The PDK used here is IHP SG13G2 with a modified .lib file: the timing, capacitance and power values were changed, while the .lef, .gds and wire RC files are unchanged. All results below are for the modified .lib, and differ from what the original PDK gives.

## config.mk

```make
export PLATFORM = ihp-sg13g2
export DESIGN_NAME = lfsr_prng
export DESIGN_NICKNAME = d
export VERILOG_FILES = /design/src/rtl/lfsr_pkg.sv /design/src/rtl/lfsr_step.sv /design/src/rtl/lfsr_prng.sv
export SDC_FILE = /design/constraint.sdc
export NUM_CORES = 1
export LEC_CHECK = 0
export ABC_AREA = 1
export BUFFER_PORTS_ARGS = -buffer_cell sg13g2_buf_2
export CAP_MARGIN = 20
export CELL_PAD_IN_SITES_DETAIL_PLACEMENT = 0
export CELL_PAD_IN_SITES_GLOBAL_PLACEMENT = 1
export CORE_MARGIN = 24
export CORE_UTILIZATION = 38
export CTS_CLUSTER_SIZE = 6
export DETAILED_ROUTE_END_ITERATION = 7
export LIB_FILES = /design/modified/sg13g2_stdcell_typ_1p20V_25C.lib
export PLACE_DENSITY_LB_ADDON = 0.1
export RECOVER_POWER = 25
export SYNTH_ARGS = -nofsm -noshare
export SYNTH_HDL_FRONTEND = slang
export SYNTH_SLANG_ARGS = --single-unit
```

## constraint.sdc

```tcl
create_clock -name clk_i -period 1.1 [get_ports clk_i]
set_input_delay 0.11 -clock clk_i [delete_from_list [all_inputs] [get_ports clk_i]]
set_output_delay 0.11 -clock clk_i [all_outputs]
set_load 0.02 [all_outputs]
```

## src/rtl/lfsr_pkg.sv

```systemverilog
// Shared types and default constants for the LFSR pseudo-random generator.
package lfsr_pkg;

  typedef enum logic {
    LFSR_GALOIS    = 1'b0,
    LFSR_FIBONACCI = 1'b1
  } lfsr_mode_e;

  localparam logic [31:0] LFSR_DEF_POLY32 = 32'h8020_0003;
  localparam logic [31:0] LFSR_DEF_SEED   = 32'h0000_0001;

endpackage

```

## src/rtl/lfsr_step.sv

```systemverilog
// Single-shift LFSR next-state function, Galois or Fibonacci form.
module lfsr_step
  import lfsr_pkg::*;
#(
  parameter int DATA_WIDTH = 32
) (
  input  lfsr_mode_e            mode,
  input  logic [DATA_WIDTH-1:0] poly,
  input  logic [DATA_WIDTH-1:0] state,
  output logic [DATA_WIDTH-1:0] next
);

  logic [DATA_WIDTH-2:0] taps;

  always_comb begin
    taps = poly[DATA_WIDTH-2:0] & {(DATA_WIDTH-1){state[0]}};
    next = state;
    if (mode == LFSR_GALOIS) begin
      // Galois: the bit shifted out wraps to the top and toggles tapped bits.
      next = {state[0], state[DATA_WIDTH-1:1] ^ taps};
    end else begin
      next = {^(state & poly), state[DATA_WIDTH-1:1]};
    end
  end

endmodule

```

## src/rtl/lfsr_prng.sv

```systemverilog
// Runtime-programmable LFSR PRNG with valid/ready output, STEP shifts per
// consumed word, and automatic all-zero lockup recovery with a sticky flag.
module lfsr_prng
  import lfsr_pkg::*;
#(
  parameter int                    DATA_WIDTH = 32,
  parameter int                    STEP       = 1,
  parameter logic [DATA_WIDTH-1:0] DEF_POLY   = DATA_WIDTH'(LFSR_DEF_POLY32),
  parameter logic [DATA_WIDTH-1:0] DEF_SEED   = DATA_WIDTH'(LFSR_DEF_SEED),
  parameter int                    CNT_WIDTH  = 32
) (
  input  logic                  clk_i,
  input  logic                  rst_i,
  input  logic                  mode_i,
  input  logic                  poly_wr_i,
  input  logic [DATA_WIDTH-1:0] poly_i,
  input  logic                  seed_wr_i,
  input  logic [DATA_WIDTH-1:0] seed_i,
  input  logic                  ready_i,
  output logic                  valid_o,
  output logic [DATA_WIDTH-1:0] dat_o,
  output logic [CNT_WIDTH-1:0]  cnt_o,
  input  logic                  lockup_clr_i,
  output logic                  lockup_o
);

  if (DATA_WIDTH < 3) begin : g_bad_width
    $error("lfsr_prng: DATA_WIDTH must be at least 3");
  end
  if (STEP < 1 || STEP > DATA_WIDTH) begin : g_bad_step
    $error("lfsr_prng: STEP must be in 1..DATA_WIDTH");
  end
  if (DEF_SEED == '0) begin : g_bad_seed
    $error("lfsr_prng: DEF_SEED must be nonzero");
  end

  logic [DATA_WIDTH-1:0] state_q;
  logic [DATA_WIDTH-1:0] poly_q;
  logic [CNT_WIDTH-1:0]  cnt_q;
  logic                  valid_q;
  logic                  lockup_q;

  logic [STEP:0][DATA_WIDTH-1:0] chain;
  lfsr_mode_e                    mode;
  logic                          advance;
  logic                          load;
  logic                          zero_hit;
  logic [DATA_WIDTH-1:0]         cand;
  logic [DATA_WIDTH-1:0]         state_d;
  logic [CNT_WIDTH-1:0]          cnt_d;

  assign mode     = lfsr_mode_e'(mode_i);
  assign chain[0] = state_q;

  for (genvar g = 0; g < STEP; g++) begin : g_chain
    lfsr_step #(
      .DATA_WIDTH(DATA_WIDTH)
    ) u_step (
      .mode (mode),
      .poly (poly_q),
      .state(chain[g]),
      .next (chain[g+1])
    );
  end

  // A seed write consumes any coincident handshake but suppresses the advance.
  assign advance = valid_q & ready_i & ~seed_wr_i;

  always_comb begin
    cand  = state_q;
    cnt_d = cnt_q;
    load  = 1'b0;
    if (seed_wr_i) begin
      cand  = seed_i;
      cnt_d = '0;
      load  = 1'b1;
    end else if (advance) begin
      cand  = chain[STEP];
      cnt_d = cnt_q + CNT_WIDTH'(1);
      load  = 1'b1;
    end
    // Zero is absorbing in both forms, so only the chain end needs checking.
    zero_hit = load && (cand == '0);
    state_d  = zero_hit ? DEF_SEED : cand;
  end

  always_ff @(posedge clk_i) begin
    if (rst_i) begin
      state_q  <= DEF_SEED;
      poly_q   <= DEF_POLY;
      cnt_q    <= '0;
      valid_q  <= 1'b0;
      lockup_q <= 1'b0;
    end else begin
      state_q <= state_d;
      cnt_q   <= cnt_d;
      valid_q <= 1'b1;
      if (poly_wr_i) begin
        poly_q <= poly_i;
      end
      if (zero_hit) begin
        lockup_q <= 1'b1;
      end else if (lockup_clr_i) begin
        lockup_q <= 1'b0;
      end
    end
  end

  assign valid_o  = valid_q;
  assign dat_o    = state_q;
  assign cnt_o    = cnt_q;
  assign lockup_o = lockup_q;

endmodule

```

## ihp-sg13g2_excerpts/config.mk

```make
# Excerpt of ihp-sg13g2/config.mk
# The design's config.mk overrides what is set with ?=.
export DONT_USE_CELLS += \
sg13g2_lgcp_1 \
sg13g2_sighold \
sg13g2_slgcp_1 \
sg13g2_dfrbp_2
export IO_PLACER_V ?= Metal2
export IO_PLACER_H ?= Metal3
export MIN_ROUTING_LAYER    ?= Metal2
export MAX_ROUTING_LAYER    ?= Metal5
```

## ihp-sg13g2_excerpts/tech.lef

```lef
# Excerpt of ihp-sg13g2/lef/sg13g2_tech.lef
LAYER Metal2
  TYPE ROUTING ;
  DIRECTION VERTICAL ;
  PITCH 0.48 ;
  WIDTH 0.20 ;
END Metal2
LAYER Metal3
  TYPE ROUTING ;
  DIRECTION HORIZONTAL ;
  PITCH 0.42 ;
  WIDTH 0.20 ;
END Metal3
LAYER Metal4
  TYPE ROUTING ;
  DIRECTION VERTICAL ;
  PITCH 0.48 ;
  WIDTH 0.20 ;
END Metal4
LAYER Metal5
  TYPE ROUTING ;
  DIRECTION HORIZONTAL ;
  PITCH 0.42 ;
  WIDTH 0.20 ;
END Metal5
# Excerpt of ihp-sg13g2/lef/sg13g2_stdcell.lef
SITE CoreSite
  CLASS CORE ;
  SIZE 0.48 BY 3.78 ;
END CoreSite
```

## ihp-sg13g2_excerpts/setRC.tcl

```tcl
# Excerpt of ihp-sg13g2/setRC.tcl
# kohm/um and pF/um, for estimates until the routed wires are extracted.
set_layer_rc -layer Metal2 -resistance 2.53519E-03 -capacitance 1.69121E-04
set_layer_rc -layer Metal3 -resistance 1.54329E-03 -capacitance 1.82832E-04
set_layer_rc -layer Metal4 -resistance 6.31424E-04 -capacitance 1.66454E-04
set_layer_rc -layer Metal5 -resistance 6.84051E-04 -capacitance 8.57431E-05
set_wire_rc -signal -resistance 2.07259E-03 -capacitance 1.73072E-04
set_wire_rc -clock -resistance 2.48603E-03 -capacitance 1.44812E-04
```

## ihp-sg13g2_excerpts/modified/cells.lib

```liberty
/* modified .lib (not the original values) */
/* Excerpt of the modified library that the flow read. Cells: for some kinds of gate, the type with
   the most instances after synthesis (run 1). It also covers part of the worst setup path after
   synthesis (run 1). Delay tables are given for some arcs of that path, cut to the rows and columns
   near its slews and loads. The other tables are samples, cut to their first index points.
   Everything else is left out. */
/* /design/modified/sg13g2_stdcell_typ_1p20V_25C.lib (modified) */
library (sg13g2_stdcell_typ_1p20V_25C) {
  delay_model : table_lookup;
  capacitive_load_unit (1,pf);
  leakage_power_unit : "1pW";
  time_unit : "1ns";
  voltage_unit : "1V";
  nom_voltage : 1.2;
  power_lut_template (POWER_7x7ds1) {
    variable_1 : input_transition_time;
    variable_2 : total_output_net_capacitance;
  }
  lu_table_template (TIMING_DELAY_7x7ds1) {
    variable_1 : input_net_transition;
    variable_2 : total_output_net_capacitance;
  }
  power_lut_template (passive_POWER_7x1ds1) {
    variable_1 : input_transition_time;
  }
  cell (sg13g2_a21oi_1) {
    area : 9.072;
    cell_leakage_power : 156.833;
    pin (Y) {
      direction : "output";
      function : "!((A1*A2)+B1)";
      timing () {
        related_pin : "A1";
        timing_sense : negative_unate;
        timing_type : combinational;
        cell_rise (TIMING_DELAY_7x7ds1) {
          index_1 ("0.0186, 0.0966, 0.174");
          index_2 ("0.001, 0.0234");
          values ( \
            "0.0314298, 0.119731", \
            "0.048674, 0.141479", \
            "0.0581135, 0.159763" \
          );
        }
      }
    }
    pin (A1) {
      direction : "input";
      capacitance : 0.00379754;
    }
    pin (A2) {
      direction : "input";
      capacitance : 0.00384236;
    }
    pin (B1) {
      direction : "input";
      capacitance : 0.00362665;
    }
  }
  cell (sg13g2_and2_1) {
    area : 9.072;
    cell_leakage_power : 126.601;
    pin (X) {
      direction : "output";
      function : "(A*B)";
    }
    pin (A) {
      direction : "input";
      capacitance : 0.00284767;
    }
    pin (B) {
      direction : "input";
      capacitance : 0.00284045;
    }
  }
  cell (sg13g2_and3_1) {
    area : 12.7008;
    pin (X) {
      direction : "output";
      function : "(A*B*C)";
      timing () {
        related_pin : "A";
        timing_sense : positive_unate;
        timing_type : combinational;
        cell_rise (TIMING_DELAY_7x7ds1) {
          index_1 ("0.0186, 0.0966");
          index_2 ("0.001, 0.0234");
          values ( \
            "0.0503442, 0.0926845", \
            "0.068152, 0.110778" \
          );
        }
      }
    }
    pin (A) {
      direction : "input";
      capacitance : 0.00284001;
    }
    pin (B) {
      direction : "input";
      capacitance : 0.00281614;
    }
    pin (C) {
      direction : "input";
      capacitance : 0.00282518;
    }
  }
  cell (sg13g2_buf_1) {
    area : 7.2576;
    cell_leakage_power : 104.801;
    pin (X) {
      direction : "output";
      function : "A";
      timing () {
        related_pin : "A";
        timing_sense : positive_unate;
        timing_type : combinational;
        cell_rise (TIMING_DELAY_7x7ds1) {
          index_1 ("0.0186, 0.0966");
          index_2 ("0.001, 0.0234, 0.039, 0.0648");
          values ( \
            "0.0402577, 0.0934052, 0.128702, 0.186963", \
            "0.0672092, 0.120875, 0.156229, 0.214399" \
          );
        }
      }
    }
    pin (A) {
      direction : "input";
      capacitance : 0.00262553;
    }
  }
  cell (sg13g2_dfrbpq_1) {
    area : 48.9888;
    cell_leakage_power : 816.826;
    pin (Q) {
      direction : "output";
      function : "IQ";
      timing () {
        related_pin : "CLK";
        timing_sense : non_unate;
        timing_type : rising_edge;
        cell_rise (TIMING_DELAY_7x7ds1) {
          index_1 ("0.0186, 0.0966");
          index_2 ("0.0234, 0.039");
          values ( \
            "0.117425, 0.140382", \
            "0.137642, 0.160661" \
          );
        }
      }
    }
    pin (CLK) {
      direction : "input";
      capacitance : 0.00246502;
      internal_power () {
        rise_power (passive_POWER_7x1ds1) {
          index_1 ("0.0186, 0.0966, 0.174");
          values ( \
            "0.00927931, 0.00895482, 0.008977" \
          );
        }
      }
    }
    pin (D) {
      direction : "input";
      capacitance : 0.00126346;
    }
    pin (RESET_B) {
      direction : "input";
      capacitance : 0.00452713;
    }
    ff (IQ,IQN) {
      clear : "RESET_B'";
      clocked_on : "CLK";
      next_state : "D";
    }
  }
  cell (sg13g2_inv_1) {
    area : 5.4432;
    cell_leakage_power : 78.754;
    pin (Y) {
      direction : "output";
      function : "!(A)";
      timing () {
        related_pin : "A";
        timing_sense : negative_unate;
        timing_type : combinational;
        cell_fall (TIMING_DELAY_7x7ds1) {
          index_1 ("0.0186, 0.0966, 0.174");
          index_2 ("0.001, 0.0234");
          values ( \
            "0.0099419, 0.0360741", \
            "0.0198421, 0.058925", \
            "0.0252034, 0.0759475" \
          );
        }
      }
    }
    pin (A) {
      direction : "input";
      capacitance : 0.00378503;
    }
  }
  cell (sg13g2_nand2_1) {
    area : 7.2576;
    cell_leakage_power : 134.868;
    pin (Y) {
      direction : "output";
      function : "!(A*B)";
    }
    pin (A) {
      direction : "input";
      capacitance : 0.00297251;
    }
    pin (B) {
      direction : "input";
      capacitance : 0.00306746;
    }
  }
  cell (sg13g2_nand4_1) {
    area : 10.8864;
    pin (Y) {
      direction : "output";
      function : "!(A*B*C*D)";
      timing () {
        related_pin : "A";
        timing_sense : negative_unate;
        timing_type : combinational;
        cell_fall (TIMING_DELAY_7x7ds1) {
          index_1 ("0.0186, 0.0966");
          index_2 ("0.001, 0.0234");
          values ( \
            "0.047428, 0.196054", \
            "0.0691256, 0.223686" \
          );
        }
      }
    }
    pin (A) {
      direction : "input";
      capacitance : 0.00295716;
    }
    pin (B) {
      direction : "input";
      capacitance : 0.00310065;
    }
    pin (C) {
      direction : "input";
      capacitance : 0.00311994;
    }
    pin (D) {
      direction : "input";
      capacitance : 0.00308932;
    }
  }
  cell (sg13g2_nor2_1) {
    area : 7.2576;
    cell_leakage_power : 152.579;
    pin (Y) {
      direction : "output";
      function : "!(A+B)";
      internal_power () {
        related_pin : "B";
        rise_power (POWER_7x7ds1) {
          index_1 ("0.0186, 0.0966");
          index_2 ("0.001, 0.0234, 0.039");
          values ( \
            "0.00313466, 0.00372097, 0.00372449", \
            "0.0030176, 0.00336552, 0.00341536" \
          );
        }
      }
    }
    pin (A) {
      direction : "input";
      capacitance : 0.00282783;
    }
    pin (B) {
      direction : "input";
      capacitance : 0.00271473;
    }
  }
  cell (sg13g2_nor4_1) {
    area : 10.8864;
    pin (Y) {
      direction : "output";
      function : "!(A+B+C+D)";
      timing () {
        related_pin : "B";
        timing_sense : negative_unate;
        timing_type : combinational;
        cell_rise (TIMING_DELAY_7x7ds1) {
          index_1 ("0.0186, 0.0966");
          index_2 ("0.001, 0.0234");
          values ( \
            "0.0799006, 0.272028", \
            "0.0979452, 0.290957" \
          );
        }
      }
    }
    pin (A) {
      direction : "input";
      capacitance : 0.00277768;
    }
    pin (B) {
      direction : "input";
      capacitance : 0.00279279;
    }
    pin (C) {
      direction : "input";
      capacitance : 0.00276427;
    }
    pin (D) {
      direction : "input";
      capacitance : 0.00263431;
    }
  }
  cell (sg13g2_o21ai_1) {
    area : 9.072;
    cell_leakage_power : 222.886;
    pin (Y) {
      direction : "output";
      function : "!((A1+A2)*B1)";
      timing () {
        related_pin : "A1";
        timing_sense : negative_unate;
        timing_type : combinational;
        cell_rise (TIMING_DELAY_7x7ds1) {
          index_1 ("0.0186, 0.0966");
          index_2 ("0.001, 0.0234");
          values ( \
            "0.0394365, 0.13194", \
            "0.0562555, 0.151059" \
          );
        }
      }
      internal_power () {
        related_pin : "B1";
        rise_power (POWER_7x7ds1) {
          index_1 ("0.0186, 0.0966, 0.174");
          index_2 ("0.001, 0.0234");
          values ( \
            "0.0024166, 0.00314943", \
            "0.00219775, 0.00281263", \
            "0.00240933, 0.00260621" \
          );
        }
      }
    }
    pin (A1) {
      direction : "input";
      capacitance : 0.00296696;
    }
    pin (A2) {
      direction : "input";
      capacitance : 0.00293973;
    }
    pin (B1) {
      direction : "input";
      capacitance : 0.00282447;
    }
  }
  cell (sg13g2_or2_1) {
    area : 9.072;
    cell_leakage_power : 194.173;
    pin (X) {
      direction : "output";
      function : "(A+B)";
      timing () {
        related_pin : "A";
        timing_sense : positive_unate;
        timing_type : combinational;
        cell_rise (TIMING_DELAY_7x7ds1) {
          index_1 ("0.0186, 0.0966");
          index_2 ("0.001, 0.0234, 0.039");
          values ( \
            "0.0479117, 0.10399, 0.140908", \
            "0.0795008, 0.136024, 0.172987" \
          );
        }
      }
    }
    pin (A) {
      direction : "input";
      capacitance : 0.00313531;
    }
    pin (B) {
      direction : "input";
      capacitance : 0.00291734;
    }
  }
  cell (sg13g2_tiehi) {
    area : 7.2576;
    cell_leakage_power : 99.8737;
    pin (L_HI) {
      direction : "output";
      function : "1";
    }
  }
  cell (sg13g2_xnor2_1) {
    area : 14.5152;
    pin (Y) {
      direction : "output";
      function : "!(A^B)";
      timing () {
        related_pin : "B";
        timing_sense : non_unate;
        timing_type : combinational;
        cell_rise (TIMING_DELAY_7x7ds1) {
          index_1 ("0.0186, 0.0966");
          index_2 ("0.001, 0.0234, 0.039");
          values ( \
            "0.0428974, 0.163991, 0.245912", \
            "0.0686496, 0.196763, 0.278948" \
          );
        }
      }
    }
    pin (A) {
      direction : "input";
      capacitance : 0.00528448;
    }
    pin (B) {
      direction : "input";
      capacitance : 0.00478301;
    }
  }
  cell (sg13g2_xor2_1) {
    area : 14.5152;
    cell_leakage_power : 340.063;
    pin (X) {
      direction : "output";
      function : "(A^B)";
    }
    pin (A) {
      direction : "input";
      capacitance : 0.00540055;
    }
    pin (B) {
      direction : "input";
      capacitance : 0.00482747;
    }
  }
}
```

# results with the modified .lib
Use of the excerpt's cells after synthesis (run 1)

Cells by type:

| cell             | number | total area (sq um) |
|---|---|---|
| nor2_1           | 179    | 1299.1 |
| dfrbpq_1         | 98     | 4800.9 |
| inv_1            | 87     | 473.6 |
| nand2_1          | 76     | 551.6 |
| o21ai_1          | 75     | 680.4 |
| a21oi_1          | 37     | 335.7 |
| buf_1            | 30     | 217.7 |
| xor2_1           | 29     | 420.9 |
| and2_1           | 20     | 181.4 |
| nand4_1          | 13     | 141.5 |
| xnor2_1          | 2      | 29.0 |
| and3_1           | 2      | 25.4 |
| nor4_1           | 2      | 21.8 |
| or2_1            | 1      | 9.1 |
| tiehi            | 1      | 7.3 |
| other types (12) | 123    | 1241.7 |
| all cells        | 775    | 10437.1 |

Slew, load and delay along the worst setup path after synthesis (run 1)

Ideal clock, no wire load.

Kind: reg-to-reg
Clock arrival at the launching flip-flop: 0.0000 ns

Arcs:

| cell     | timing arc | transitions | slew at the input (ns) | load capacitance (pF) | arc delay (ns) | arrival at the output (ns) |
|---|---|---|---|---|---|---|
| dfrbpq_1 | CLK->Q     | rise->rise  | 0.0000                 | 0.0310                | 0.1238         | 0.1238 |
| inv_1    | A->Y       | rise->fall  | 0.0709                 | 0.0053                | 0.0232         | 0.1471 |
| nor2_1   | B->Y       | fall->rise  | 0.0163                 | 0.0110                | 0.0674         | 0.2145 |
| buf_1    | A->X       | rise->rise  | 0.0772                 | 0.0302                | 0.1294         | 0.3439 |
| nand2_1  | A->Y       | rise->fall  | 0.1062                 | 0.0048                | 0.0614         | 0.4052 |
| xnor2_1  | B->Y       | fall->rise  | 0.0455                 | 0.0031                | 0.0634         | 0.4686 |
| o21ai_1  | A2->Y      | rise->fall  | 0.0548                 | 0.0077                | 0.0473         | 0.5159 |
| nor4_1   | B->Y       | fall->rise  | 0.0428                 | 0.0028                | 0.1012         | 0.6171 |
| and3_1   | A->X       | rise->rise  | 0.0810                 | 0.0030                | 0.0684         | 0.6855 |
| nand4_1  | A->Y       | rise->fall  | 0.0187                 | 0.0057                | 0.0789         | 0.7644 |
| o21ai_1  | A1->Y      | fall->rise  | 0.0835                 | 0.0027                | 0.0604         | 0.8248 |
| buf_1    | A->X       | rise->rise  | 0.0402                 | 0.0080                | 0.0643         | 0.8891 |
| buf_1    | A->X       | rise->rise  | 0.0350                 | 0.0279                | 0.1093         | 0.9984 |
| nor2b_1  | A->Y       | rise->fall  | 0.0986                 | 0.0013                | 0.0319         | 1.0304 |

Data arrival time: 1.0304 ns
Required time: 1.0376 ns
Setup slack: 0.0073 ns

# results with the modified .lib
==> results of run 1 <==
## routing by layer
metal	track usage (%)	vias to the layer above	wire [microns]
Metal5	0	-	0
Metal2	18.9	2485	14300
Metal1	-	3347	-
Metal4	0	0	310
Metal3	12.9	50	11900
## metrics by stage
stage / total power [W] / setup WS, ns
after floorplan: 0.00493 / 0.00727
after global placement: 0.00538 / -0.104
after CTS: 0.00864 / -0.0157
final: 0.00862 / -0.0249
after detailed placement: 0.00538 / -0.165
after global routing: 0.00898 / -0.101
## worst paths after layout
path | cells after the start | slack (ns) | to
max | 17 | -0.02 | dat_o[27]
min reg2reg | 2 | 0.16 | poly_q[31]
max reg2reg | 17 | -0.02 | dat_o[27]
min | 3 | 0.03 | dat_o[31]
## worst reg2reg max path, stage delays in order, from the launching register on
cell	delay, ns
sg13g2_dfrbpq_2	0.11
sg13g2_inv_4	0.01
sg13g2_nor2_2	0.05
sg13g2_buf_8	0.08
sg13g2_buf_8	0.06
sg13g2_nand2_2	0.03
sg13g2_xor2_1	0.09
sg13g2_o21ai_1	0.10
sg13g2_buf_1	0.08
sg13g2_buf_1	0.05
sg13g2_buf_1	0.05
sg13g2_buf_1	0.05
sg13g2_buf_1	0.05
sg13g2_buf_1	0.05
sg13g2_buf_1	0.05
sg13g2_buf_1	0.05
sg13g2_buf_1	0.05
sg13g2_nor2b_1	0.05
## power by group
group | switching (W) | total, W | internal, W
sequential | 0.0000674 | 0.00426 | 0.00419
clock | 0.00114 | 0.00311 | 0.00197
combinational | 0.000636 | 0.00126 | 0.000626
total | 0.00184 | 0.00862 | 0.00678
## state kept, by name, indices dropped and copies added, names as in the netlist
signal and cells:
cnt_o 32, dat_o 32, poly_q 32, lockup_o 1, valid_o 1
## Yosys cell counts, types with 13 or more instances
library cell,number
sg13g2_nor3_1,28
sg13g2_inv_1,87
sg13g2_a22oi_1,31
sg13g2_nor2b_1,40
sg13g2_buf_1,30
sg13g2_nor2_1,179
sg13g2_xor2_1,29
sg13g2_dfrbpq_1,98
sg13g2_a21oi_1,37
sg13g2_and2_1,20
sg13g2_o21ai_1,75
sg13g2_nand2_1,76
sg13g2_nand4_1,13
## layout by cell type, fill, tap and decap left out, types with 2 or more instances in the layout
cell type,Yosys,routed
sg13g2_nand2b_1,2,2
sg13g2_a22oi_1,31,31
sg13g2_buf_1,30,171
sg13g2_xor2_1,29,29
sg13g2_inv_2,1,3
sg13g2_nand3_1,3,3
sg13g2_tiehi,1,98
sg13g2_buf_8,1,12
sg13g2_inv_1,87,84
sg13g2_xnor2_1,2,2
sg13g2_nand2_1,76,63
sg13g2_nor2_1,179,155
sg13g2_nor2b_1,40,32
sg13g2_and3_1,2,2
sg13g2_buf_16,0,18
sg13g2_nand4_1,13,13
sg13g2_nor2b_2,1,9
sg13g2_and4_1,4,4
sg13g2_buf_4,0,8
sg13g2_nor3_1,28,28
sg13g2_dfrbpq_2,0,2
sg13g2_nand2_2,2,15
sg13g2_buf_2,0,128
sg13g2_nor2_2,8,32
sg13g2_a21oi_1,37,37
sg13g2_dlygate4sd3_1,0,36
sg13g2_dfrbpq_1,98,96
sg13g2_and2_1,20,20
sg13g2_o21ai_1,75,75
sg13g2_nor3_2,2,2
## cell families after synthesis
family	count (synthesis)	share of synthesized area, %
AO/OA/AOI/OAI	143	13.0
other	1	0.0695
flip-flops	98	46.0
AND/OR/NAND/NOR	383	29.7
buffers and inverters	119	6.92
XOR/XNOR	31	4.31
## area by class of cell
class | count | area (sq um) | area share [%]
clock buffers | 31 | 851 | 5.56
inverters | 88 | 490 | 3.20
repair buffers | 342 | 3350 | 21.9
multi-input cells | 557 | 5080 | 33.2
tie cells | 98 | 711 | 4.65
flip-flops and latches | 98 | 4800 | 31.4
## repair_timing
action / in CTS / in global routing
hold buffers: 35 / 1
pin swaps: 12 / 29
hold endpoints to repair: 33 / 1
resized for setup: 21 / 38
setup buffers: 3 / 23
endpoints found under the setup margin: 31 / 38
==> results.txt, run 1 <==
- The run finished, with violations left.
* Violations in the final reports: fanout limit, setup timing
* Finish-stage setup viols: 28
* Number of remaining DRC errors: 0
* Number of global-route vias before repair: ~6200
* Critical R2R Launch: dat_o[0]
- Cell area power density: 564 nW/um^2
- Most area-consuming cells after synthesis: sg13g2_dfrbpq_1, sg13g2_nor2_1, sg13g2_o21ai_1
- Global placement routability congestion: between 0.5 and 0.6
- Area inside the core boundary: between 20000 and 30000 sq um
- After global routing the overflow that remains totals 0.
- The initial utilization of the core area, before any placement, comes to about two fifths.
- TritonCTS built the clock tree.
- Detailed Place HPWL: between 20000 and 25000 microns
- Counting along the longest clock path gives a buffer depth of 2.
- Across the run, the number of max-cap violations was 0.
- Root cell of the clock tree: sg13g2_buf_8
* Most used cell along the critical path: sg13g2_buf_1
- The worst hold path belongs to the class in -> reg.
- For this run, the slowest stage of the critical path takes about 0.11 ns.
- Traced cell by cell, the critical path runs through inv_4 > nor2_2 > buf_8 > buf_8 > nand2_2 > xor2_1 > o21ai_1 > buf_1 > buf_1 > buf_1 > buf_1 > buf_1 > buf_1 > buf_1 > buf_1 > buf_1 > nor2b_1.
- Final design instance area without fill: around 15000 sq um
- Startpoint of the lowest-slack hold path: seed_i[31]
- The routed design has around 26000 microns of wire.
* Per-cell routed wire length: between 20 and 25 microns
* RSZ-0062 raised after global routing: yes
* Worst clock skew on the final layout: ~0.0034 ns
* Final WS setup: -0.0249 ns
- Largest net degree at the start of global routing: 17
* Height of the die: roughly 210 microns
- The flow inserted 0 tap cells.
* F_max: approximately 0.89 GHz
- Crit-path max FO: 7
- Final #Nets: between 1000 and 1500
- Input and output buffers added on the ports amount to ~140.
* Synth top area share: a little under half
- Final core utilization: 56.8%
- Num ports: ~140
- Actual slew at the worst max-slew pin: 0.193 ns
- Grouping stages by cell kind, the critical path spends the most delay in buffers and inverters.
- Hold timing on the final database bottoms out at a slack of 0.0334 ns.
* Width of the die: approximately 210 microns
* Total number of H-tree levels: 4
- The number of placed instances, taps included, is ~1100.
- First-iteration detailed-routing DRC count: roughly 210
- Avg Vias per Cell: 4.85
- First-pass GRT wire length: between 40000 and 50000 microns
- Kind of end point of the critical path: flip-flop
* Area of the mapped netlist: around 10000 sq um
- Gate Count Post-Synth: 775
- The number of max-fanout violations in the final report is 1.
* Worst VDD drop: 12000 uV
* Warnings from Yosys: 1
* Crit share post-route: 102%
- Worst skew pair latency: between 0.2 and 0.3 ns
- The floorplan step defined a die boundary enclosing approximately 46000 sq um.
- Area grow syn2layout: 46.5%
- The critical path starts at dat_o[0].
* Crit path launch type: flip-flop
* # diodes: 0
- The number of max-slew violations in the final report came to 0.
- Together, buffers and inverters on the worst path number 12.
* Standard-cell rows: between 40 and 50
- Gr usage total: 7.80%
- Final hold violations: 0
- Max_slew headroom: slightly above 90%
- Number of search-and-repair iterations in the first detailed-routing pass: 4
- CP max stage cell: sg13g2_dfrbpq_2
* Time the worst path needs with I/O delays and setup: 1.12 ns
- Number of storage elements in the synthesis netlist: between 90 and 100
- In this run the cell area measured after placement is 13400 sq um.
- For the worst setup path, the data arrival time is between 1 and 1.5 ns.
- Number of filler instances in the final layout: around 1600
- Number of vias after detailed routing: between 5000 and 6000
* Pleak: between 1000 and 1500 nW
* WP data required: 1.29 ns
- Dividing the synthesized area by the synthesized cell count gives ~13 sq um.
* Clock transition at the register clock pins on the worst setup and hold paths after CTS: ~0.020 ns
* Layout cell share with drive strength beyond 1: a little under a fifth
- Number of non-filler instances in the completed layout: between 1000 and 1500
* Distinct cells, synth: 27
- Cell type with the highest aggregate area in the netlist: sg13g2_dfrbpq_1
* Setup Crit Path Kind: reg -> reg
- Setup tns final: -0.453 ns
* Routed Antenna Nets: 0
- Number of clock sinks: approximately 100
* Share of synthesized area occupied by flip-flops and latches: a little under half
- Among all flip-flop cells after synthesis, the most frequent one is sg13g2_dfrbpq_1.
- Total CTS buffers: 17
* Number of antenna violations at the first check in global routing: 0
(Power assumes the default switching activity.)
==> run 2: changes to the inputs <==
Settings changed: SETUP_SLACK_MARGIN set to 0.2.
# results with the modified .lib
==> results.txt, run 2 (synthesis gave the netlist of run 1 again) <==
- Grt ovf: 0 (unchanged)
- The total power draw came to 0.00864 W (+0.19%).
* Final WS setup: -0.0618 ns (-0.0369 ns)
- The number of port buffers was 136 (unchanged).
- Initial core utilization: 38.8% (unchanged)
- In this run the most critical hold path is launched from seed_wr_i.
- The width of the die came to 214 microns (unchanged).
- Actual slew at the worst max-slew pin: 0.187 ns (-0.00611 ns)
- Worst setup timing slack at the placement stage: -0.117 ns (+0.0476 ns)
* Critical Path, Cell by Cell: inv_2 > nor2_2 > buf_4 > buf_1 > nand2_1 > xor2_1 > o21ai_1 > nor2_1 > and4_1 > nand4_1 > o21ai_1 > buf_2 > buf_8 > nor2b_1
- Leaving out fill and tap cells, the most frequent cell in the layout is sg13g2_buf_1.
* Violations in the final reports: fanout limit, setup timing
- Clock tree synthesis selected as its root buffer the cell sg13g2_buf_8.
- The Metal2 routed wirelength after detailed routing came to 14100 microns (-1.2%).
* Kind of end point of the critical path: flip-flop
- The final HPWL from detailed placement came to 21700 microns (about the same).
* Area grow syn2layout: 46.9%
- The largest driver fanout on the critical path is 8 (+1).
- Setup tns final: -1.40 ns (-0.943 ns)
* Most used cell along the critical path: sg13g2_o21ai_1
* Total number of H-tree levels: 4 (unchanged)
- Worst min-delay path class: in -> reg
- Number of search-and-repair iterations in the first detailed-routing pass: 4 (unchanged)
- The global router's overall resource usage was 7.91% (+0.11 points).
- Post-detailed-routing wire length: 26800 microns (+1.2%)
- The via count of the first global-routing pass came to 6314 (+2.6%).
- The data arrival time of the worst path was 1.36 ns (+0.04 ns).
- The setup violation total in the final timing report came to 29 (+3.6%).
* Maximum single-stage delay on the critical path: 0.12 ns (about the same)
* CTS tree: built
- The number of DRC violations after detailed-routing iteration 0 came to 190 (-7.3%).
- Max_slew headroom: 92.5% (+0.24 points)
* Clock transition at the register clock pins on the worst setup and hold paths after CTS: 0.02 ns (about the same)
- The share of final-layout standard cells stronger than drive strength 1 is 21.8% (+2.8 points).
- The die outline area is 45700 sq um (unchanged).
* Number of vias after detailed routing: 5915 (+0.56%)
- The most critical setup path has its startpoint at dat_o[0].
* Highest metal used: Metal5
- Pleak: 1290 nW (+0.88%)
* Wire length on Metal3: 12100 microns (+1.4%)
- The net count of the finished layout was 1257 (-1.3%).
- The initial antenna violation count came to 0 (unchanged).
* Crit path launch type: flip-flop
* Number of remaining DRC errors: 0 (unchanged)
* Inserted tap cell count: 0 (unchanged)
- The number of filler instances in the final layout was 1605 (-2.1%).
* Setup Crit Path Kind: reg -> reg
* Per-cell routed wire length: 22.4 microns (+2.6%)
- Max-cap violations: 0 (unchanged)
- The maximum clock insertion buffer count was 2 (unchanged).
* Area inside the core boundary: 26900 sq um (unchanged)
- The highest achievable clock rate is 0.861 GHz (-3.2%).
- Time the worst path needs with I/O delays and setup: 1.16 ns (+0.0369 ns)
* Total CTS buffers: 17 (unchanged)
* Avg Vias per Cell: 4.94 (+1.9%)
- First-pass GRT wire length: 40700 microns (+1.2%)
- The total count of hold-check failures in the final report was 0 (unchanged).
- Worst clock skew on the final layout: 0.0102 ns (+0.00685 ns)
- The flow ran to the end, but the final reports show violations.
- Metal4 WL post-DR: 617 microns (+99%)
* Height of the die: 214 microns (unchanged)
- Num ports: 137 (unchanged)
* Slew Limit Fails: 0 (unchanged)
* Number of max-fanout violations in the final report: 1 (unchanged)
* CP max stage cell: sg13g2_buf_2
- Largest net degree at the start of global routing: 17 (unchanged)
- Setup repair after global routing could not meet its margin everywhere.
- The final RePlAce weighted congestion is 0.541 (+1.8%).
* Worst skew pair latency: 0.26 ns (about the same)
- The sink count of the clock tree is 98 (unchanged).
- Critical R2R Launch: dat_o[0]
- Commonest non-fill, non-tap cells in the layout: sg13g2_buf_1, sg13g2_nor2_1, sg13g2_buf_2
- Crit share post-route: 106% (+3.4 points)
- The diode insertion count for antenna repair was 0 (unchanged).
- The total power divided by cell area is 563 nW/um^2 (about the same).
- Routed Antenna Nets: 0 (unchanged)
* WP data required: 1.29 ns (about the same)
- The maximum vdd ir drop is 12000 uV (about the same).
- Standard-cell rows: 43 (unchanged)
[run 2: power by group]
group          switching, W  total, W  internal (W)
logic              0.000635   0.00125      0.000617
registers         0.0000671   0.00425       0.00419
clock network       0.00116   0.00313       0.00197
[run 2: worst paths after layout]
path                to  slack, ns  cells after the start
min reg2reg  cnt_o[31]       0.16                      2
min          cnt_o[31]       0.06                      4
max          dat_o[13]      -0.06                     14
max reg2reg  dat_o[13]      -0.06                     14
[run 2: routing by layer]
| metal | vias up | global-route usage (%) |
|---|---|---|
| Metal4 | 2 | 0 |
| Metal2 | 2532 | 19.1 |
| Metal3 | 71 | 13.2 |
| Metal5 | - | 0 |
| Metal1 | 3310 | - |
[run 2: cell type report]
| class | instances | area, sq um | area share [%] |
|---|---|---|---|
| multi-input combinational | 557 | 5230 | 34.1 |
| sequential | 98 | 4800 | 31.3 |
| timing repair buffer | 326 | 3250 | 21.2 |
| clock buffer | 31 | 851 | 5.55 |
| tie | 98 | 711 | 4.64 |
| inverter | 88 | 494 | 3.22 |
[run 2: critical path: cells and delay by family (launching register included)]
kind | cells | cell delay (ns)
xor gates and xnor gates | 1 | 0.07
buffers and inverters | 5 | 0.39
and+or+nand+nor | 6 | 0.37
DFF | 1 | 0.10
AOI/OAI and AO/OA | 2 | 0.17
[run 2: metrics by stage]
stage / util (%) / cells / hold WS (ns) / area, sq um
after floorplan: - / 872 / 0.143 / 11300
after global placement: 49.8 / 1115 / 0.149 / 13400
after detailed placement: 49.8 / 1115 / 0.150 / 13400
after CTS: 55.9 / 1190 / 0.00237 / 15100
after global routing: 57.0 / 1198 / 0.0458 / 15300
final: 57.0 / 1198 / 0.0610 / 15300
[run 2: repair_timing]
| action | in CTS | in global routing |
|---|---|---|
| endpoints found under the hold margin | 32 | 2 |
| hold buffers | 32 | 3 |
| pin swaps | 13 | 11 |
| setup endpoints to repair | 46 | 50 |
| gates resized for setup | 34 | 55 |
| setup buffers | 12 | 5 |
==> run 3: changes to the inputs <==
Settings changed: CELL_PAD_IN_SITES_DETAIL_PLACEMENT 0 to 1, CELL_PAD_IN_SITES_GLOBAL_PLACEMENT 1 to 2, CORE_UTILIZATION 38 to 31.
# results with the modified .lib
==> results.txt, run 3 (synthesis gave the netlist of run 1 again) <==
- Max-cap violations: 0 (unchanged)
* Num ports: 137 (unchanged)
- Worst Reg2Reg Path Length in Cells: 14 (unchanged)
- Cell area power density: 539 nW/um^2 (-4.3%)
* CTS tree: built
- The proportion of power drawn by combinational gates came to 15.7% (+1.2 points).
- Total CTS buffers: 17 (unchanged)
* Final core utilization: 50.1% (-6.8 points)
- Arr. time, crit path: 1.37 ns (about the same)
- Part of the power in the clock network: 35.9% (-0.4 points)
* Number of vias after detailed routing: 6269 (+6.0%)
* RSZ-0062 raised after global routing: yes
- Number of max-fanout violations in the final report: 1 (unchanged)
* Post-detailed-routing wire length: 31700 microns (+18%)
- The switching fraction of total power is 22.3% (+0.73 points).
- Reg-to-reg endpoint: dat_o[26]
* Kind of end point of the critical path: flip-flop
- Inserted tap cell count: 0 (unchanged)
* Initial core utilization: 32.0% (-6.7 points)
- Max_slew headroom: 92.4% (-0.14 points)
- Crit-path max FO: 7 (-1)
- The startpoint identified for the worst hold timing path is poly_wr_i.
- The global router's overall resource usage came to 7.77% (-0.14 points).
- Flop-to-flop setup slack: -0.08 ns (-0.02 ns)
* Standard-cell rows: 47 (+9.3%)
* Final hold violations: 0 (unchanged)
* Area grow syn2layout: 56.4%
* F_max: 0.850 GHz (-1.3%)
* Placed Instances: 1151 (+3.2%)
* Worst skew pair latency: 0.25 ns (about the same)
- # diodes: 0 (unchanged)
- The iteration count of the initial detailed-routing pass is 4 (unchanged).
- Final #Nets: 1347 (+7.2%)
- Pleak: 1620 nW (+25%)
- Finish-stage setup viols: 32 (+10%)
- The final worst slack was -0.0770 ns (-0.0152 ns).
* Height of the die: 232 microns (+8.3%)
* Clock transition at the register clock pins on the worst setup and hold paths after CTS: 0.02 ns (about the same)
- Root cell of the clock tree: sg13g2_buf_8
* Actual slew at the worst max-slew pin: 0.190 ns (+0.00361 ns)
- Number of clock sinks: 98 (unchanged)
* Violations in the final reports: fanout limit, setup timing
* Number of non-filler instances in the completed layout: 1288 (+7.5%)
- The number of port buffers is 136 (unchanged).
- The initial antenna violation count was 0 (unchanged).
* Die Area: 53600 sq um (+17%)
* Commonest non-fill, non-tap cells in the layout: sg13g2_buf_1, sg13g2_buf_2, sg13g2_nor2_1
- Worst VDD drop: 8570 uV (-29%)
- End point of the most critical hold path: poly_q[11]
* Leading cell type in the layout, fill and taps excluded: sg13g2_buf_1
* Width of the die: 232 microns (+8.3%)
- The via count of the first global-routing pass is 6878 (+8.9%).
- The critical path in this run is classified as reg -> reg.
- Worst min-delay path class: in -> reg
* Critical R2R Launch: dat_o[0]
- The number of DRC violations after detailed-routing iteration 0 is 284 (+49%).
* Internal power contribution: 0.00684 W (+1.0%)
- Detailed Place HPWL: 25200 microns (+16%)
* Crit path launch type: flip-flop
* Portion of total power attributed to sequential cells: 48.3% (-1.0 points)
- Worst setup timing slack at the placement stage: -0.172 ns (-0.0552 ns)
- The data required time at the worst endpoint came to 1.29 ns (about the same).
* Avg Vias per Cell: 4.87 (-1.4%)
* Slew Limit Fails: 0 (unchanged)
* Per-cell routed wire length: 24.6 microns (+9.9%)
- Largest net degree at the start of global routing: 17 (unchanged)
- Number of remaining DRC errors: 0 (unchanged)
- Global placement routability congestion: 0.516 (-4.6%)
* Area inside the core boundary: 32600 sq um (+21%)
* Time the worst path needs with I/O delays and setup: 1.18 ns (+0.0152 ns)
* Grt ovf: 0 (unchanged)
- WHS Path Cells: 3 (-1)
- The global-route wire length before repair came to 47600 microns (+17%).
* Run status: complete, but fails checks
- The clock tree skew after final layout came to 0.00580 ns (-0.00441 ns).
* Routed Antenna Nets: 0 (unchanged)
- Layout cell share with drive strength beyond 1: 25.9% (+4.1 points)
* Total number of H-tree levels: 4 (unchanged)
- Bufs on Longest Clock Path: 2 (unchanged)
- The period utilization was 107% (+1.4 points).
- The net switching power came to 0.00197 W (+5.4%).
[run 3: cell types whose count changed in the layout (fill, tap and decap cells not counted), moves of 9 or more]
cell,previous run,this run
sg13g2_buf_1,157,233
sg13g2_nor2_1,142,123
sg13g2_nor2_2,45,64
sg13g2_nand2_1,61,51
sg13g2_nand2_2,17,27
sg13g2_nor2b_1,33,23
sg13g2_nor2b_2,8,18
sg13g2_buf_8,10,19
[run 3: area by class of cell]
class                      instances  area [sq um]
tie                               98           711
sequential                        98          4820
inverter                          88           501
multi-input combinational        557          5430
fill                            2369         16200
timing repair buffer             416          4020
clock buffer                      31           851
[run 3: what timing repair did]
action                                  CTS  global route
pin swaps                                50            44
hold buffers                             34             1
endpoints found under the setup margin   49            55
hold endpoints to repair                 34             1
setup buffers                            51            20
gates resized for setup                  71            94
[run 3: layer usage]
| metal | wire length [microns] | part of all wire, % | track usage [%] |
|---|---|---|---|
| Metal2 | 17900 | 56 | 19.7 |
| Metal3 | 13500 | 43 | 12.2 |
| Metal4 | 291 | 0.92 | 0.0241 |
| Metal5 | 0 | 0 | 0 |
[run 3: how the worst max path moves through the flow]
stage / start / end / depth (start not counted)
after floorplan: seed_wr_i / cnt_o[29] / 21
after global placement: mode_i / dat_o[10] / 13
after detailed placement: mode_i / dat_o[9] / 13
after CTS: dat_o[0] / dat_o[2] / 14
after global routing: dat_o[0] / dat_o[19] / 14
final: dat_o[0] / dat_o[26] / 14
[run 3: through the flow]
| stage | instance area, sq um | setup TNS, ns | hold slack, ns | power, W |
|---|---|---|---|---|
| finish | 16300 | -1.89 | 0.0854 | 0.00881 |
| global route | 16300 | -5.14 | 0.0813 | 0.00920 |
| CTS | 15800 | -1.39 | 0.0000513 | 0.00881 |
| detailed placement | 13700 | -4.84 | 0.156 | 0.00544 |
| global placement | 13700 | -4.25 | 0.154 | 0.00544 |
| floorplan | 11300 | 0 | 0.143 | 0.00495 |
[run 3: power by group through the flow]
stage	registers, W	clock network [W]	logic [W]
2_1_floorplan	0.00433	0	0.000629
3_3_place_gp	0.00428	0	0.00116
3_5_place_dp	0.00428	0	0.00117
4_1_cts	0.00425	0.00325	0.00131
5_1_grt	0.00427	0.00340	0.00154
6_report	0.00426	0.00316	0.00139
[run 3: critical path: stages (launching register included)]
cell	delay [ns]
sg13g2_dfrbpq_2	0.10
sg13g2_inv_2	0.01
sg13g2_nor2_2	0.08
sg13g2_buf_8	0.09
sg13g2_buf_8	0.06
sg13g2_nand2_1	0.05
sg13g2_xor2_1	0.07
sg13g2_o21ai_1	0.08
sg13g2_nor2_1	0.05
sg13g2_and4_1	0.09
sg13g2_nand4_1	0.12
sg13g2_o21ai_1	0.12
sg13g2_buf_2	0.11
sg13g2_buf_8	0.07
sg13g2_nor2b_1	0.02
